===== src/rtl/mojo_com_host.sv =====
// mojo_com_host: host-side initiator that turns read/write burst requests into
// mojo_com command bytes. Define MOJO_COM_HOST_CHECKSUM_EN for the XOR checksum byte.

module mojo_com_host #(
  parameter int ADDR_SPACE     = 256,
  parameter int TIMEOUT_CYCLES = 1000000
) (
  input  logic       clk,
  input  logic       rst,
  output logic [7:0] ser_tx_data,
  output logic       ser_new_tx_data,
  input  logic       ser_tx_busy,
  input  logic [7:0] ser_rx_data,
  input  logic       ser_new_rx_data,
  input  logic       req_valid,
  output logic       req_ready,
  input  logic       req_write,
  input  logic [7:0] req_addr,
  input  logic [5:0] req_len,
  input  logic [7:0] wr_data,
  input  logic       wr_valid,
  output logic       wr_ready,
  output logic [7:0] rd_data,
  output logic       rd_valid,
  output logic       done,
  output logic       err,
  output logic       busy
);

  localparam int TW = (TIMEOUT_CYCLES > 2) ? $clog2(TIMEOUT_CYCLES) : 1;
  // The idle counter starts at 0 on the cycle after a byte, so DONE lands
  // exactly TIMEOUT_CYCLES cycles after the last received strobe.
  localparam logic [TW-1:0] TO_LAST = TW'(TIMEOUT_CYCLES - 2);

  typedef enum logic [2:0] {
    S_IDLE,
    S_SEND_CMD,
    S_SEND_ADDR,
    S_SEND_DATA,
    S_RECV_DATA,
    S_DONE
`ifdef MOJO_COM_HOST_CHECKSUM_EN
    , S_SEND_CSUM,
    S_RECV_CSUM
`endif
  } state_e;

  state_e        state_q, state_d;
  logic          write_q, write_d;
  logic [7:0]    addr_q, addr_d;
  logic [5:0]    len_q, len_d;
  logic [6:0]    cnt_q, cnt_d;
  logic [TW-1:0] to_q, to_d;
  logic          err_q, err_d;
  logic [7:0]    tx_data_q, tx_data_d;
  logic          tx_stb_q, tx_stb_d;
  logic [7:0]    rd_data_q, rd_data_d;
  logic          rd_valid_q, rd_valid_d;
`ifdef MOJO_COM_HOST_CHECKSUM_EN
  logic [7:0]    csum_q, csum_d;
`endif

  logic [9:0] end_addr;
  logic       addr_bad;
  logic       tx_ok;
  logic       last_byte;
  logic       to_hit;

  assign end_addr  = {2'b00, req_addr} + {4'b0000, req_len} + 10'd1;
  assign addr_bad  = int'(end_addr) > ADDR_SPACE;
  // The previous-strobe guard covers the cycle before the UART raises busy.
  assign tx_ok     = !ser_tx_busy && !tx_stb_q;
  assign last_byte = (cnt_q == {1'b0, len_q});
  assign to_hit    = (to_q == TO_LAST);

  assign ser_tx_data     = tx_data_q;
  assign ser_new_tx_data = tx_stb_q;
  assign rd_data         = rd_data_q;
  assign rd_valid        = rd_valid_q;

  // NOTE: state registers use non-blocking assignments so every flop samples
  // the pre-edge values of its neighbours.
  always_ff @(posedge clk or negedge rst) begin
    if (!rst) begin
      state_q    <= S_IDLE;
      write_q    <= 1'b0;
      addr_q     <= '0;
      len_q      <= '0;
      cnt_q      <= '0;
      to_q       <= '0;
      err_q      <= 1'b0;
      tx_data_q  <= '0;
      tx_stb_q   <= 1'b0;
      rd_data_q  <= '0;
      rd_valid_q <= 1'b0;
`ifdef MOJO_COM_HOST_CHECKSUM_EN
      csum_q     <= '0;
`endif
    end else begin
      state_q    <= state_d;
      write_q    <= write_d;
      addr_q     <= addr_d;
      len_q      <= len_d;
      cnt_q      <= cnt_d;
      to_q       <= to_d;
      err_q      <= err_d;
      tx_data_q  <= tx_data_d;
      tx_stb_q   <= tx_stb_d;
      rd_data_q  <= rd_data_d;
      rd_valid_q <= rd_valid_d;
`ifdef MOJO_COM_HOST_CHECKSUM_EN
      csum_q     <= csum_d;
`endif
    end
  end

  // NOTE: every signal gets a default before the case so no path infers a latch.
  always_comb begin
    state_d    = state_q;
    write_d    = write_q;
    addr_d     = addr_q;
    len_d      = len_q;
    cnt_d      = cnt_q;
    to_d       = to_q;
    err_d      = err_q;
    tx_data_d  = tx_data_q;
    tx_stb_d   = 1'b0;
    rd_data_d  = rd_data_q;
    rd_valid_d = 1'b0;
`ifdef MOJO_COM_HOST_CHECKSUM_EN
    csum_d     = csum_q;
`endif
    req_ready  = 1'b0;
    wr_ready   = 1'b0;
    done       = 1'b0;
    err        = 1'b0;
    busy       = 1'b1;

    unique case (state_q)
      S_IDLE: begin
        req_ready = 1'b1;
        busy      = 1'b0;
        if (req_valid) begin
          write_d = req_write;
          addr_d  = req_addr;
          len_d   = req_len;
          cnt_d   = '0;
          to_d    = '0;
          err_d   = addr_bad;
`ifdef MOJO_COM_HOST_CHECKSUM_EN
          csum_d  = {req_write, 1'b0, req_len} ^ req_addr;
`endif
          state_d = addr_bad ? S_DONE : S_SEND_CMD;
        end
      end
      S_SEND_CMD: begin
        if (tx_ok) begin
          tx_stb_d  = 1'b1;
          tx_data_d = {write_q, 1'b0, len_q};
          state_d   = S_SEND_ADDR;
        end
      end
      S_SEND_ADDR: begin
        if (tx_ok) begin
          tx_stb_d  = 1'b1;
          tx_data_d = addr_q;
          to_d      = '0;
          state_d   = write_q ? S_SEND_DATA : S_RECV_DATA;
        end
      end
      S_SEND_DATA: begin
        wr_ready = tx_ok;
        if (wr_valid && tx_ok) begin
          tx_stb_d  = 1'b1;
          tx_data_d = wr_data;
          cnt_d     = cnt_q + 7'd1;
`ifdef MOJO_COM_HOST_CHECKSUM_EN
          csum_d    = csum_q ^ wr_data;
          if (last_byte) state_d = S_SEND_CSUM;
`else
          if (last_byte) state_d = S_DONE;
`endif
        end
      end
      S_RECV_DATA: begin
        if (ser_new_rx_data) begin
          rd_data_d  = ser_rx_data;
          rd_valid_d = 1'b1;
          cnt_d      = cnt_q + 7'd1;
          to_d       = '0;
`ifdef MOJO_COM_HOST_CHECKSUM_EN
          csum_d     = csum_q ^ ser_rx_data;
          if (last_byte) state_d = S_RECV_CSUM;
`else
          if (last_byte) state_d = S_DONE;
`endif
        end else if (to_hit) begin
          err_d   = 1'b1;
          state_d = S_DONE;
        end else begin
          to_d = to_q + 1'b1;
        end
      end
`ifdef MOJO_COM_HOST_CHECKSUM_EN
      S_SEND_CSUM: begin
        if (tx_ok) begin
          tx_stb_d  = 1'b1;
          tx_data_d = csum_q;
          state_d   = S_DONE;
        end
      end
      S_RECV_CSUM: begin
        if (ser_new_rx_data) begin
          err_d   = (ser_rx_data != csum_q);
          state_d = S_DONE;
        end else if (to_hit) begin
          err_d   = 1'b1;
          state_d = S_DONE;
        end else begin
          to_d = to_q + 1'b1;
        end
      end
`endif
      S_DONE: begin
        done    = 1'b1;
        err     = err_q;
        state_d = S_IDLE;
      end
      default: state_d = S_IDLE;
    endcase
  end

endmodule


===== config.mk =====
export PLATFORM = asap7
export DESIGN_NAME = mojo_com_host
export DESIGN_NICKNAME = d
export VERILOG_FILES = /design/src/rtl/mojo_com_host.sv
export SDC_FILE = /design/constraint.sdc
export NUM_CORES = 1
export LEC_CHECK = 0
export BUFFER_PORTS_ARGS = -buffer_cell BUFx3_ASAP7_75t_R
export CORE_MARGIN = 2
export CORE_UTILIZATION = 35
export CORNER = BC
export CTS_CLUSTER_SIZE = 16
export DETAILED_ROUTE_END_ITERATION = 16
export SLEW_MARGIN = 20
export SYNTH_ARGS = -nofsm -noshare
export SYNTH_HDL_FRONTEND = slang
export SYNTH_SLANG_ARGS = --single-unit

===== constraint.sdc =====
# times in ps, capacitances in fF
create_clock -name clk -period 610 [get_ports clk]
set_input_delay 0 -clock clk [delete_from_list [all_inputs] [get_ports clk]]
set_output_delay 0 -clock clk [all_outputs]
set_load 1 [all_outputs]

After elaboration in Yosys (flattened, before gate mapping)
Index checks and enable logic that the tools add are counted.
- bits of input ports: 37
- bits in registers: 64
- logic and storage cells: 86
- magnitude comparators: 1
- reductions and logical operators: 17
- $add $sub $neg: 4
- muxes and demuxes: 37
- equal/unequal tests: 16
- operator list (kind ; count):
    2-to-1 mux 20 bit ; 4
    one-hot mux 20 bit (3 select lines) ; 1
    2-to-1 mux 3 bit ; 9
    2-to-1 mux 8 bit ; 3
    one-hot mux 8 bit (3 select lines) ; 1
    2-to-1 mux 7 bit ; 3
    one-hot mux 7 bit (3 select lines) ; 1
    adder 20 x 1 -> 20 bit (second input constant) ; 1
    equality test 20 bit (second input constant) ; 1
    AND reduction 4 bit ; 4
    one-hot mux 3 bit (5 select lines) ; 1
    != test 2 bit (second input constant) ; 7
    2-to-1 mux 1 bit ; 12
    adder 9 x 1 -> 10 bit (second input constant) ; 1
    > comparator 10 x 9 -> 1 bit (second input constant) ; 1
    adder 8 x 6 -> 9 bit ; 1
    nonzero test 3 bit ; 3
    adder 7 x 1 -> 7 bit (second input constant) ; 1
    equality test 7 x 6 -> 1 bit ; 1
    equality test 3 x 2 -> 1 bit (second input constant) ; 2
    equality test 3 bit (second input constant) ; 2
    != test 3 bit (second input constant) ; 2
    AND reduction 5 bit ; 1
    one-hot mux 1 bit (2 select lines) ; 2
    7 further kinds ; 10

Longest topological paths before layout
Gate-level depths: netlist of the first run.
- word-level depth: 6
- depth in mapped cells: 8

Worst setup path after synthesis of the first run
OpenSTA, ideal clock, no wires.
- path kind: reg2reg
- start: register to_q[3]
- end: register to_q[1]
- setup slack: 376.3 ps
- cell stages (with the launch flop): 8
- arrival time: 219.2 ps
- data required time: 595.4 ps
- path through: DFFASRHQNx1 OR5x1 OR5x1 OR3x2 BUFx6f AND3x1 XNOR2x2 AND2x4
- word-level cells in the longest chain between the ends: 3
- ends and longest elaborated chain (element ; line ; source):
    from (decl) ; 53 ; logic [TW-1:0] to_q, to_d;
    from (signal assigned) ; 105 ; to_q <= to_d;
    equality test 20 bit ; 74 ; assign to_hit = (to_q == TO_LAST);
    != test 3 bit (no line) ; - ;
    AND reduction 4 bit (no line) ; - ;
No other way between the ends.
A chain may end at the register's enable or synchronous reset.

Worst setup path in the final report of the first run
- start: register state_q[0]
- end: register to_q[19]
- word-level cells in the longest chain between the ends: 3
- elaborated cells between the ends (all ways): 9
- those cells by class: eq/ne: 5; mux: 1; reduce/logical: 3
- ends and longest elaborated chain (element ; line ; source):
    from (decl) ; 48 ; state_e state_q, state_d;
    from (signal assigned) ; 100 ; state_q <= state_d;
    equality test 3 bit, or another cell as far along ; 139 ; unique case (state_q)
    != test 3 bit (no line), or another cell as far along ; - ;
    AND reduction 4 bit (no line) ; - ;
Several ways; a longest one is shown, not always the timed one.

==> out/results.ini, run 1 <==
[clock_tree]
root_buffer = BUFx4
cts_buffers = 9
clkLatencyLatePin_ps = 48
cts_tree = built
h-tree-depth = 3
cts_hold_buffers = 102
cts_resized = 0
clk_pin_slew_ps = 19
cts.path.max_buffers = 2
cts.sinks = 64
cts_setup_buffers = 0

[global_routing]
grt_pass1_wl_um = 1980
m4_usage_pct = 2.29
grt_util_m3_pct = 10.1
first_global_vias = 4014
overflow = 0
use_m2_pct = 13.7
busiest_layer = M2
track_usage_pct = 5.60
grt_max_degree = 65

[detailed_routing]
drt_wl_total_um = 1220
wl_m4_um = 111
wl_per_cell_um = 1.72
wl_m2_um = 532
dr.first_iter.drc_count = 100
post-route-drc-count = 0
ant_nets = 0
dr_wl_m3_um = 546
avgViaCountPerCell = 6.09
via_count = 4321
dr.pass1.iters = 4

[min_path]
hp-class = in2reg
min_from = req_len[2]
holdPathEnd = len_q[2]
whs_path_depth = 5

[cells_and_area]
final_cell_mix = BUFx2, DFFASRHQNx1, TIEHIx1
finish.cell_count_without_fillers = 710
mostFrequentLayoutCell = BUFx2
n_antenna_cell = 0
nNetsFinal = 652
drive_gt1_share_pct = 39.8
nFillCells = 768
fin_util_pct = 48.4
areaGrowthSynthToFinish_pct = 33.9

[sta]
tightest_slew_ps = 224
rsz0062_at_grt = no
clock.fmax_ghz = 3.32
finalHoldViolations = 0
finalSetupTns_ps = 0
hold_slack_ps = 1.08
fin_crit_ps = 301
finalSetupViolCount = 0
period_share_pct = 49.4
slew_headroom_pct = 29.9
fin_ws_ps = 309
finalClockSkew_ps = 3.71
slew_viol_final = 0

[critical_path]
worstReg2RegStart = state_q[0]
r2r_end = to_q[19]
worstSetupPathType = reg2reg
crit_arrival_ps = 334
rr_worst_depth = 6
end_kind = flop
path_max_fanout = 28
worstSetupStartpointType = flop
rrSetupSlack_ps = 309
crit_required_ps = 643

[placement]
io_buffers = 59
place_ws_ps = 312
dpl.hpwl_um = 858
gp_congestion = 0.580
dp_cells = 592

[logic_synthesis]
synth_fa_ha_area_share_pct = 0
synthCells = 396
synthDistinctLibCells = 34
synth_simple_gate_area_share_pct = 23.3
synth-seq-cells = 64
seq_area_frac_synth_pct = 44.7
synth-compound-area-share_pct = 20.9
synth_comb_area_leader = simple AND/OR/NAND/NOR gates
yosys.area_share.xor_xnor_pct = 4.43
synth_area_per_cell_um2 = 0.137
yosys-top-cells-area = DFFASRHQNx1, AO21x1, NOR2x1, NAND2x1, OA21x2
synth_top_cell_by_area = DFFASRHQNx1
synth_top_area_share_pct = 44.7
yosysWarningCount = 1
synthesis.area_um2 = 54.3

[floorplanning]
die_width_um = 16.5
core_um2 = 150
ios = 60
die_y_um = 16.5
initial_utilization_pct = 36.1
rows = 45
dieArea_um2 = 271

[power_and_ir_drop]
sw_frac_of_total_pct = 39.5
p_leak_uw = 0.0380
p_comb_share_pct = 49.2
intPower_uw = 452
p_seq_share_pct = 35.1
power.share.clock_pct = 15.7
vdd_drop_max_v = 0.00201
powerDensity_nw_per_um2 = 10300
power.switching_uw = 295

[flow_run]
cap_violations = 0

[status]
status = finished clean

final cells by class:
class                   instances  area, µm²  area share (%)
inverters                      53       2.32            3.19
well taps                      90       2.62            3.61
clock inverters                 6      0.510           0.702
multi-input cells             262       26.4            36.3
repair buffers                161       12.6            17.3
tie cells                      64       2.80            3.85
clock buffers                  10       1.15            1.58
flip-flops and latches         64       24.3            33.4
kinds of logic after synthesis:
kind of cell	count (synthesis)
AND/OR/NAND/NOR	137
AO/OA/AOI/OAI	110
buffers and inverters	69
flip-flops	64
XOR/XNOR	15
other	1
registers in the layout (all words and copies together) (netlist names):
register,count
len_q,6
to_q,20
write_q,1
cnt_q,7
ser_tx_data,8
state_q,3
addr_q,8
rd_valid,1
rd_data,8
err_q,1
ser_new_tx_data,1
worst max-delay path: stages, from the launching register on:
cell         delay [ps]
DFFASRHQNx1         110
NAND2x1              25
OR3x2                37
OR3x2                40
NAND2x1              36
OR3x1                19
AND3x1               18
Yosys cell counts:
cell         count
OR3x4            1
OR2x2            5
NOR2x1          36
XNOR2x2          9
BUFx6f           1
XOR2x2           6
AO22x1           1
OR5x1            4
AOI211x1         3
AND3x2           2
AO221x1          3
OAI22x1          7
TIEHIx1          1
BUFx2           14
AND2x2          15
AO21x1          56
OR4x1           10
OR3x2            2
NOR3x1           1
DFFASRHQNx1     64
OAI21x1         10
AND3x1          12
BUFx3            1
AND4x2           2
OA21x2          24
OA211x2          3
AOI21x1          1
AND2x4           1
NAND2x1         32
AOI22x1          1
AND4x1           8
OR3x1            6
INVx1           53
AO32x1           1
through the flow:
step                total power, µW  area, µm²
global route                    776       72.7
global placement                593       63.6
CTS                             749       72.7
finish                          747       72.7
floorplan                       536       57.1
detailed placement              595       63.6
layer usage:
layer | share of wire, % | up-vias
M7 | 0 | -
M6 | 0 | 0
M5 | 2.5 | 0
M4 | 9.1 | 30
M3 | 45 | 178
M2 | 44 | 2409
M1 | - | 1704
worst max path at each step:
| stage | cells past startpoint | to | slack, ps | from |
|---|---|---|---|---|
| final | 6 | to_q[19] | 309 | state_q[0] |
| after global routing | 6 | to_q[19] | 298 | state_q[0] |
| after CTS | 6 | to_q[19] | 309 | state_q[0] |
| after detailed placement | 6 | to_q[19] | 312 | state_q[0] |
| after global placement | 6 | to_q[19] | 317 | state_q[0] |
| after floorplan | 7 | to_q[1] | 376 | to_q[3] |
power by group through the flow:
stage | clock network [µW] | registers (µW) | logic [µW]
2_1_floorplan | 0 | 242 | 294
3_3_place_gp | 0 | 266 | 327
3_5_place_dp | 0 | 266 | 330
4_1_cts | 119 | 262 | 367
5_1_grt | 124 | 267 | 385
6_report | 117 | 262 | 367
Power figures use the tool's default switching activity.
==> run 2: changes to the inputs <==
- clock period: 610 -> 260 ps (I/O delays scaled with it)
==> out/results.ini, run 2 (synthesized netlist as in run 1, its figures left out) <==
[status]
status = finished clean

[global_routing]
grt_pass1_wl_um = 2020
track_usage_pct = 5.79
overflow = 0
grt_max_degree = 65
first_global_vias = 4131

[detailed_routing]
post-route-drc-count = 0
dr.first_iter.drc_count = 69
wl_per_cell_um = 1.72
ant_nets = 0
via_count = 4385
drt_wl_total_um = 1250
dr.pass1.iters = 3
avgViaCountPerCell = 6.03

[critical_path]
worstPathBufferInverterCount = 1
end_kind = flop
slowest_stage = DFFASRHQNx1
crit_required_ps = 294
worstSetupStartpointType = flop
path_max_fanout = 7
critPathLaunch = to_q[5]
rrSetupSlack_ps = 9
crit_arrival_ps = 284
critPathMaxStageDelay_ps = 49
cp_common_cell = OR5x1
worstReg2RegStart = to_q[5]
path_cells = OR5x1, OR5x1, OR3x2, BUFx3, AND4x2, XNOR2x2, AND2x2
path_delay_family = simple AND/OR/NAND/NOR gates
worstSetupPathType = reg2reg

[floorplanning]
core_um2 = 150
rows = 45
die_width_um = 16.5
ios = 60
initial_utilization_pct = 36.1
die_y_um = 16.5
dieArea_um2 = 271

[sta]
finalSetupViolCount = 0
clock.fmax_ghz = 3.99
finalClockSkew_ps = 3.38
fin_ws_ps = 9.48
fin_crit_ps = 251
tightest_slew_ps = 216
rsz0062_at_grt = no
finalHoldViolations = 0
slew_viol_final = 0
slew_headroom_pct = 32.5
hold_slack_ps = 2.79
finalSetupTns_ps = 0
period_share_pct = 96.4

[cells_and_area]
drive_gt1_share_pct = 41.4
nNetsFinal = 669
top_register = to_q
n_antenna_cell = 0
mostFrequentLayoutCell = BUFx2
areaGrowthSynthToFinish_pct = 37.3
finish.cell_count_without_fillers = 727
largest_register_ffs = 20
final_cell_mix = BUFx2, BUFx3, DFFASRHQNx1, TIEHIx1, AO21x1
nFillCells = 794

[placement]
place_ws_ps = 14.5
dpl.hpwl_um = 882
dp_cells = 606
gp_congestion = 0.551
io_buffers = 59

[clock_tree]
cts_resized = 0
cts.path.max_buffers = 2
cts_buffers = 9
cts.sinks = 64
clk_pin_slew_ps = 16
cts_hold_buffers = 104
cts_tree = built
h-tree-depth = 3
root_buffer = BUFx4
clkLatencyLatePin_ps = 47
cts_setup_buffers = 0

[power_and_ir_drop]
powerDensity_nw_per_um2 = 24600
power_uw = 1830
p_leak_uw = 0.0403
vdd_drop_max_v = 0.00451

[flow_run]
cap_violations = 0

[min_path]
hp-class = in2reg
min_from = ser_tx_busy

run 2: changes by cell type in the layout (fill, tap and decap cells not counted), sizes merged:
cell	previous run	this run
BUF	171	191
INV	59	56
run 2: tightest hold or removal path, stage by stage:
cell and delay, ps:
BUFx3 10, INVx1 7, AND2x2 16, AND4x1 13, AO221x1 16
run 2: final timing paths:
check,cells after the start,endpoint
worst max-delay path,7,to_q[17]
worst min-delay path,5,state_q[1]
worst max register to register,7,to_q[17]
worst min register to register,1,err_q
max in group asynchronous,3,rd_valid
min in group asynchronous,3,write_q
run 2: per-layer routing:
layer | routed length, µm | vias up | GRT usage [%]
M1 | - | 1738 | -
M2 | 501 | 2407 | 12.7
M3 | 591 | 209 | 11.2
M4 | 124 | 31 | 2.66
M5 | 35 | 0 | 1.77
M6 | 0 | 0 | 0
M7 | 0 | - | 0
run 2: area by class of cell:
type	count	area [µm²]	share of cell area (%)
clock inverters	3	0.233	0.313
inverters	53	2.32	3.11
well taps	90	2.62	3.52
multi-input cells	262	26.4	35.4
repair buffers	178	14.1	18.9
flip-flops and latches	64	24.3	32.5
tie cells	64	2.80	3.76
clock buffers	13	1.79	2.41
run 2: through the flow:
step	utilization, %	area [µm²]
3_5_place_dp	43.2	64.9
3_3_place_gp	43.2	64.9
4_1_cts	49.6	74.5
6_report	49.6	74.5
5_1_grt	49.6	74.5
2_1_floorplan	-	57.1
run 2: power by group:
part | internal, µW | total [µW] | switching, µW
Sequential | 473 | 571 | 98.4
Combinational | 489 | 934 | 445
Clock | 183 | 326 | 143
==> run 3: changes to the inputs <==
- ABC_AREA: unset -> 1
- CTS_CLUSTER_DIAMETER: unset -> 40
==> out/results.ini, run 3 <==
[status]
status = finished clean

[cells_and_area]
n_antenna_cell = 0
mostFrequentLayoutCell = BUFx2
areaGrowthSynthToFinish_pct = 35.9
multi_input_area_um2 = 27.4
seq_area_um2 = 24.3
largest_register_ffs = 20
nNetsFinal = 684
top_register = to_q
nFillCells = 811
drive_gt1_share_pct = 39.9
finish.cell_count_without_fillers = 743
final_cell_mix = BUFx2, BUFx3, DFFASRHQNx1, TIEHIx1, INVx1

[logic_synthesis]
synthCells = 404
synthDistinctLibCells = 35
synth-seq-cells = 64
synth-async-reset-ratio_pct = 100
yosysWarningCount = 1
synthTopCellsByCount = DFFASRHQNx1, INVx1, NOR2x1
synthFlopType = DFFASRHQNx1
seq_area_frac_synth_pct = 43.5
synth_most_common_cell = DFFASRHQNx1
synth_area_per_cell_um2 = 0.138
synthesis.area_um2 = 55.8
synth_top_area_share_pct = 43.5
yosys-top-cells-area = DFFASRHQNx1, NOR2x1, AO21x1, INVx1, AND3x1
synth_top_cell_by_area = DFFASRHQNx1

[critical_path]
rr_worst_depth = 9
path_delay_family = simple AND/OR/NAND/NOR gates
worstSetupStartpointType = flop
slowest_stage = DFFASRHQNx1
end_kind = flop
crit_required_ps = 294
endpoint = state_q[1]
critPathMaxStageDelay_ps = 66
worstReg2RegStart = state_q[1]
r2r_end = state_q[1]
worstSetupPathType = reg2reg
cp_common_cell = OAI21x1
crit_arrival_ps = 280
critPathLaunch = state_q[1]
cp_num_cells = 9
rrSetupSlack_ps = 14
worstPathBufferInverterCount = 2
path_cells = NAND2x2, NOR2x2, AND2x4, INVx3, OAI21x1, BUFx3, OAI21x1, NAND2x1, OAI21x1
path_max_fanout = 18

[sta]
tightest_slew_ps = 217
slew_viol_final = 0
finalHoldViolations = 0
finalSetupViolCount = 0
slew_headroom_pct = 32.1
fin_ws_ps = 14.1
clock.fmax_ghz = 4.07
finalClockSkew_ps = 3.89
rsz0062_at_grt = no
finalSetupTns_ps = 0
period_share_pct = 94.6
fin_crit_ps = 246

[floorplanning]
rows = 46
core_um2 = 156
die_y_um = 16.6
initial_utilization_pct = 35.9
dieArea_um2 = 276
die_width_um = 16.6
ios = 60

[global_routing]
grt_pass1_wl_um = 2030
track_usage_pct = 5.53
first_global_vias = 4277
grt_max_degree = 65
overflow = 0

[min_path]
min_from = wr_data[7]
hp-class = in2reg

[clock_tree]
cts_buffers = 9
h-tree-depth = 3
clk_pin_slew_ps = 17
cts_tree = built
clkLatencyLatePin_ps = 48
root_buffer = BUFx4
cts_resized = 0
cts.sinks = 64
cts.path.max_buffers = 2

[power_and_ir_drop]
vdd_drop_max_v = 0.00747
powerDensity_nw_per_um2 = 25200
p_leak_uw = 0.0374

[detailed_routing]
post-route-drc-count = 0
ant_nets = 0
dr.pass1.iters = 4
dr.first_iter.drc_count = 99
avgViaCountPerCell = 5.92
via_count = 4401
wl_per_cell_um = 1.65
drt_wl_total_um = 1220

[placement]
place_ws_ps = 16.0
dp_cells = 614
dpl.hpwl_um = 866
io_buffers = 59
gp_congestion = 0.539

[flow_run]
cap_violations = 0

run 3: cell type report:
| type | instances | area share [%] |
|---|---|---|
| Timing Repair Buffer | 181 | 18.7 |
| Sequential cell | 64 | 32.0 |
| Clock inverter | 2 | 0.192 |
| Clock buffer | 13 | 2.08 |
| Tie cell | 64 | 3.69 |
| Multi-Input combinational cell | 265 | 36.1 |
| Inverter | 62 | 3.71 |
| Tap cell | 92 | 3.54 |
run 3: report_power, final:
part | internal [µW] | switching [µW]
logic | 526 | 540
registers | 460 | 97.2
clock network | 151 | 136
total | 1140 | 773
run 3: logic make-up (layout without fill, tap and decap cells):
group                     after synthesis  count (layout)  share of synthesized area (%)
and+or+nand+nor                       146             146                           24.9
AOI/OAI and AO/OA                     108             108                           21.1
buffers and inverters                  74             258                           7.34
DFF                                    64              64                           43.5
xor gates and xnor gates               11              11                           3.16
other                                   1              64                         0.0784
run 3: per-stage QoR:
stage | area, µm² | utilization (%) | power [µW] | hold WS, ps
after CTS | 75.7 | 48.7 | 1910 | 0.168
after floorplan | 58.6 | - | 1350 | -16.9
after global routing | 75.9 | 48.8 | 1990 | 0.190
after detailed placement | 65.8 | 42.3 | 1510 | 15.5
after global placement | 65.8 | 42.3 | 1510 | 15.2
final | 75.9 | 48.8 | 1910 | 1.51
run 3: how the worst min path moves through the flow:
| stage | cells past startpoint | end |
|---|---|---|
| after floorplan | 0 | addr_q[0] |
| after global placement | 2 | len_q[0] |
| after detailed placement | 2 | len_q[0] |
| after CTS | 5 | ser_tx_data[4] |
| after global routing | 5 | ser_tx_data[7] |
| final | 5 | ser_tx_data[7] |
run 3: worst min-delay path, stage by stage:
cell     delay (ps)
BUFx2            10
BUFx3            11
BUFx2            12
AO221x1          15
AO21x1           14
run 3: metal layers:
layer / GRT usage, % / routed length, µm / share of wire (%) / vias up
M3: 10.7 / 585 / 48 / 206
M1: - / - / - / 1742
M4: 1.53 / 92 / 7.5 / 46
M2: 12.4 / 491 / 40 / 2407
M6: 0 / 0 / 0 / 0
M7: 0 / 0 / 0 / -
M5: 2.29 / 54 / 4.4 / 0
run 3: repair_timing:
action                    in CTS  in global routing
hold endpoints to repair     101                  2
hold buffers                 112                  2
setup buffers                  0                  0
